## src/rtl/fir_tap_sequencer.sv

```systemverilog
// Time-multiplexed FIR controller: feeds one shared multiplier with (x[n-k], h[k]) pairs,
// accumulates the returned products and presents y[n] on a valid/ready output.
module fir_tap_sequencer #(
    parameter int DW      = 4,
    parameter int TAPS    = 4,
    parameter int MUL_LAT = 1,
    parameter int PW      = 4*DW + 1,
    parameter int AW      = $clog2(TAPS),
    parameter int ACCW    = PW + AW
) (
    input  logic            clk,
    input  logic            reset,
    input  logic            in_valid,
    input  logic [DW-1:0]   in_data,
    output logic            in_ready,
    input  logic            coef_we,
    input  logic [AW-1:0]   coef_addr,
    input  logic [7:0]      coef_wdata,
    output logic            coef_err,
    output logic            mul_en,
    output logic [DW-1:0]   mul_x,
    output logic [3:0]      mul_hsel,
    output logic [3:0]      mul_lsel,
    input  logic [PW-1:0]   mul_p,
    output logic            out_valid,
    output logic [ACCW-1:0] out_data,
    input  logic            out_ready,
    output logic            busy
);

    typedef enum logic [1:0] {S_IDLE, S_ISSUE, S_DRAIN, S_OUT} state_t;

    state_t               r_state;
    logic [AW-1:0]        r_k;
    logic [DW-1:0]        r_x [TAPS];
    logic [7:0]           r_h [TAPS];
    logic [MUL_LAT-1:0]   r_vld;
    logic [ACCW-1:0]      r_acc;
    logic                 r_mul_en;
    logic [DW-1:0]        r_mul_x;
    logic [7:0]           r_mul_h;
    logic                 r_in_ready;
    logic                 r_busy;
    logic                 r_out_valid;
    logic                 r_coef_err;

    logic [AW-1:0]        w_k_next;
    logic [7:0]           w_h0;

    assign w_k_next = r_k + AW'(1);
    // Tap 0 is read on the acceptance edge, so a same-edge coefficient write must be forwarded.
    assign w_h0     = (coef_we && coef_addr == '0) ? coef_wdata : r_h[0];

    always_ff @(posedge clk) begin
        if (reset) begin
            r_state     <= S_IDLE;
            r_k         <= '0;
            // NOTE: the delay line and coefficient bank are architectural state that must read
            // zero after reset, so they are cleared here rather than left to power-up values.
            for (int i = 0; i < TAPS; i++) begin
                r_x[i] <= '0;
                r_h[i] <= '0;
            end
            r_vld       <= '0;
            r_acc       <= '0;
            r_mul_en    <= 1'b0;
            r_mul_x     <= '0;
            r_mul_h     <= '0;
            r_in_ready  <= 1'b1;
            r_busy      <= 1'b0;
            r_out_valid <= 1'b0;
            r_coef_err  <= 1'b0;
        end else begin
            r_coef_err <= coef_we && (r_state != S_IDLE);
            if (coef_we && r_state == S_IDLE)
                r_h[coef_addr] <= coef_wdata;

            for (int i = MUL_LAT-1; i > 0; i--)
                r_vld[i] <= r_vld[i-1];
            r_vld[0] <= r_mul_en;
            if (r_vld[MUL_LAT-1])
                r_acc <= r_acc + ACCW'(mul_p);

            case (r_state)
                S_IDLE: begin
                    if (in_valid) begin
                        r_x[0] <= in_data;
                        for (int i = 1; i < TAPS; i++)
                            r_x[i] <= r_x[i-1];
                        r_acc      <= '0;
                        r_k        <= '0;
                        r_mul_en   <= 1'b1;
                        r_mul_x    <= in_data;
                        r_mul_h    <= w_h0;
                        r_in_ready <= 1'b0;
                        r_busy     <= 1'b1;
                        r_state    <= S_ISSUE;
                    end
                end
                S_ISSUE: begin
                    if (r_k == AW'(TAPS-1)) begin
                        r_mul_en <= 1'b0;
                        r_mul_x  <= '0;
                        r_mul_h  <= '0;
                        r_state  <= S_DRAIN;
                    end else begin
                        r_k     <= w_k_next;
                        r_mul_x <= r_x[w_k_next];
                        r_mul_h <= r_h[w_k_next];
                    end
                end
                S_DRAIN: begin
                    if (r_vld == '0) begin
                        r_out_valid <= 1'b1;
                        r_state     <= S_OUT;
                    end
                end
                S_OUT: begin
                    if (out_ready) begin
                        r_out_valid <= 1'b0;
                        r_in_ready  <= 1'b1;
                        r_busy      <= 1'b0;
                        r_state     <= S_IDLE;
                    end
                end
                default: r_state <= S_IDLE;
            endcase
        end
    end

    assign in_ready  = r_in_ready;
    assign busy      = r_busy;
    assign coef_err  = r_coef_err;
    assign mul_en    = r_mul_en;
    assign mul_x     = r_mul_x;
    assign mul_hsel  = r_mul_h[7:4];
    assign mul_lsel  = r_mul_h[3:0];
    assign out_valid = r_out_valid;
    assign out_data  = r_acc;

endmodule
```

## config.mk

```make
export PLATFORM = ihp-sg13g2
export DESIGN_NAME = fir_tap_sequencer
export DESIGN_NICKNAME = d
export VERILOG_FILES = /design/src/rtl/fir_tap_sequencer.sv
export SDC_FILE = /design/constraint.sdc
export NUM_CORES = 1
export LEC_CHECK = 0
export BUFFER_PORTS_ARGS = -buffer_cell sg13g2_buf_4
export CORE_ASPECT_RATIO = 1.4
export CORE_MARGIN = 30
export CORE_UTILIZATION = 35
export CTS_CLUSTER_SIZE = 7
export DETAILED_ROUTE_END_ITERATION = 10
export PLACE_DENSITY = 0.57
export SETUP_SLACK_MARGIN = 0.02
export SLEW_MARGIN = 20
export SYNTH_ARGS = -nofsm -noshare
export SYNTH_HDL_FRONTEND = slang
export SYNTH_SLANG_ARGS = --single-unit
```

## constraint.sdc

```tcl
create_clock -name clk -period 2 [get_ports clk]
set_input_delay 0.4 -clock clk [delete_from_list [all_inputs] [get_ports clk]]
set_output_delay 0.4 -clock clk [all_outputs]
set_load 0.005 [all_outputs]
```

==> flow_summary.yaml <==
timing:
  fin_crit_ns: 1.723
  rsz0062_at_grt: "false"
  max_freq_mhz: 580.2
  skew_ns: 0.01422
  finalWorstSetupSlack_ns: 0.2765
  final.period_utilization: 0.8617
  relSlewSlack: 0.8164
  tightest_slew_ns: 0.4605
  drv_fanout: 1
  setup_viol: 0
  finalHoldViolations: 0
  slew_violations: 0
  setup_tns_ns: 0
clock_network:
  cts_setup_buffers: 0
  cts.sinks: 89
  ctsResizeCount: 0
  root_buffer: "buf_8"
  clock_path_buffers: 2
  cts_tree: "built"
  clkTransAtPathRegs_ns: 0.03
  hold_buffers: 0
  htreeDepth: 4
  clk_latency_ns: 0.30
  cts_inserted_buffers: 17
route:
  via_per_inst: 5.606
  ant_nets: 0
  via_count: 4356
  wl_per_cell_um: 25.14
  drc: 0
  dr.pass1.iters: 4
  wl_mm: 19.54
  drt-initial-drc-count: 221
status:
  violations: "max-fanout violations"
  status: "finished with violations"
finish:
  syn_to_final_growth_pct: 26.57
  fin_nets: 808
  final_cell_area_mm2: 0.01162
  antenna_cells: 0
  drive_gt1_frac: 0.1261
setup_path:
  cpLargestDelayFamily: "compound AO/OA/AOI/OAI gates"
  cp_data_arrival_time_ns: 1.90
  worst-path-stages: 10
  cp_cell_sequence: "and2_2, a221oi_1, o21ai_1, a21oi_2, nor4_2, o21ai_1, a221oi_1, nand3b_1, a21oi_1, nand2b_1"
  worstSetupEndpointType: "flop"
  cpMaxStageDelayCell: "nor4_2"
  startpoint: "out_data[0]"
  worstPathRequired_ns: 2.18
  critical_path_class: "flop to flop"
  cpPeakStageDelay_ns: 0.23
  worstSetupStartpointType: "flop"
  crit_buf_inv: 0
  rr_worst_depth: 10
  worst-path-max-fanout: 3
  critPathCapture: "out_data[18]"
  r2r-end: "out_data[18]"
  reg2reg_setup_slack_ns: 0.28
  r2r-start: "out_data[0]"
synthesis:
  ys_seq_elements: 89
  yosys_warnings: 1
  synth_flop_cell: "dfrbpq_1"
  avgSynthCellArea_um2: 15.48
  ys_seq_area_frac: 0.4751
  synth_cell_types: 34
  syn-cell-area_mm2: 0.009177
  syn_inst: 593
power_and_ir_drop:
  vdd_drop_max_uv: 10900
  p_per_area_mw_per_mm2: 402.7
  leakage_nw: 945.5
global_route:
  antenna_found_initial: 0
  grt_max_degree: 17
  grt_pass1_vias: 4436
  grt-ovfl-total: 0
  track_usage: 0.05410
  grt_pass1_wl_mm: 30.40
placement:
  gp_congestion: 0.5175
  io_buffers: 71
  pre_cts_ws_ns: 0.06812
  dpl_cell_area_mm2: 0.01083
  dpl.hpwl_mm: 15.99
floorplanning:
  dieArea_mm2: 0.04953
  start_util: 0.3562
  ios: 72
  die_w_um: 196.9
  die_y_um: 251.6
  design.core.area_mm2: 0.02576
  placementRows: 50
  tap_cells: 0
run:
  maxCapViolations: 0
min_path:
  hold_class: "input pin to flop"
[worst reg2reg max path, stage by stage (launching register included)]
cell	delay (ns)
dfrbpq_1	0.22
and2_2	0.15
a221oi_1	0.09
o21ai_1	0.17
a21oi_2	0.10
nor4_2	0.23
o21ai_1	0.15
a221oi_1	0.19
nand3b_1	0.14
a21oi_1	0.08
nand2b_1	0.08
[flip-flops by register name, summed over array words and instances (netlist names)]
signal and flops:
mul_en 1, in_ready 1, r_x 16, out_valid 1, r_state 2, r_k 2
r_vld 1, r_h 32, mul_x 4, out_data 19, coef_err 1, r_mul_h 8
busy 1
[Yosys cell counts (all sizes together), types with 5 or more instances]
| cell | number | area (µm²) |
|---|---|---|
| a21oi | 46 | 422.8 |
| nand2 | 103 | 747.5 |
| nand3 | 14 | 127.0 |
| nor2b | 33 | 299.4 |
| inv | 15 | 81.65 |
| nor2 | 53 | 384.7 |
| nor3 | 24 | 225.0 |
| a22oi | 6 | 65.09 |
| o21ai | 39 | 353.8 |
| or2 | 8 | 76.20 |
| xor2 | 13 | 188.7 |
| dfrbpq | 89 | 4360 |
| nand2b | 13 | 117.9 |
| xnor2 | 12 | 174.2 |
| a221oi | 24 | 348.4 |
| nand3b | 5 | 63.50 |
| a21o | 6 | 76.20 |
| and2 | 8 | 74.39 |
| mux2 | 27 | 489.9 |
| buf | 42 | 335.7 |
[cells by family (layout without fill, tap and decap cells)]
family | after synthesis | after routing | synth area share
AOI/OAI and AO/OA | 121 | 121 | 0.1380
xor gates and xnor gates | 25 | 25 | 0.03954
buffers and inverters | 57 | 153 | 0.04547
DFF | 89 | 89 | 0.4751
muxes | 27 | 27 | 0.05338
other | 1 | 89 | 0.0007908
and+or+nand+nor | 273 | 273 | 0.2477
[how the worst min path moves through the flow]
stage	from	slack, ns	to	depth (start not counted)
2_1_floorplan	r_h[3][5]	0.26	r_h[3][5]	2
3_3_place_gp	r_h[3][4]	0.27	r_h[3][4]	2
3_5_place_dp	r_h[3][4]	0.28	r_h[3][4]	2
4_1_cts	reset	0.26	r_mul_h[7]	2
5_1_grt	in_data[1]	0.24	r_x[0][1]	3
6_report	reset	0.26	mul_x[2]	2
[cell usage in the layout, fill, tap and decap left out, types with 3 or more instances in the layout]
cell type,synthesis,routed
nor2b_1,33,33
xor2_1,13,13
inv_1,15,22
tiehi,1,89
mux2_1,27,27
xnor2_1,12,12
a221oi_1,24,24
o21ai_1,39,39
nor3_1,23,23
buf_2,4,3
nand3b_1,5,5
a21o_1,6,6
a22oi_1,6,6
dfrbpq_1,89,89
nand2_1,103,103
buf_16,0,16
nor4_1,3,3
or3_1,3,3
nor2_1,53,53
buf_1,36,40
nand2b_1,13,13
nand3_1,14,14
or2_1,6,6
and2_1,7,7
a21oi_1,45,45
buf_4,1,71
[metrics by stage]
stage          hold WS, ns  power (W)  std cells  utilization
6_report            0.2630   0.004677        777       0.4508
5_1_grt             0.2389   0.004836        777       0.4508
4_1_cts             0.2562   0.004721        777       0.4508
3_5_place_dp        0.2776   0.002924        753       0.4203
3_3_place_gp        0.2724   0.002916        753       0.4203
2_1_floorplan       0.2625   0.002758        681            -
[area by class of cell]
type	instances	area (µm²)
tie	89	645.9
clock buffer	17	749.3
multi-input combinational	446	4393
inverter	15	81.65
clock inverter	7	38.10
sequential	89	4360
fill	1563	14150
timing repair buffer	114	1348
[per-layer routing]
metal,part of all wire,GRT usage,routed length (µm),up-vias
Metal2,0.59,0.1519,11470,1903
Metal4,0.026,0,506,0
Metal3,0.39,0.07401,7557,81
Metal1,-,-,-,2372
Metal5,0,0,0,-
[power by group]
| group | internal, W | switching (W) | total [W] |
|---|---|---|---|
| registers | 0.00249 | 0.0000362 | 0.00253 |
| logic | 0.000167 | 0.000202 | 0.000369 |
| clock network | 0.00121 | 0.000571 | 0.00178 |
No activity file was read; power rests on OpenSTA's default activity.
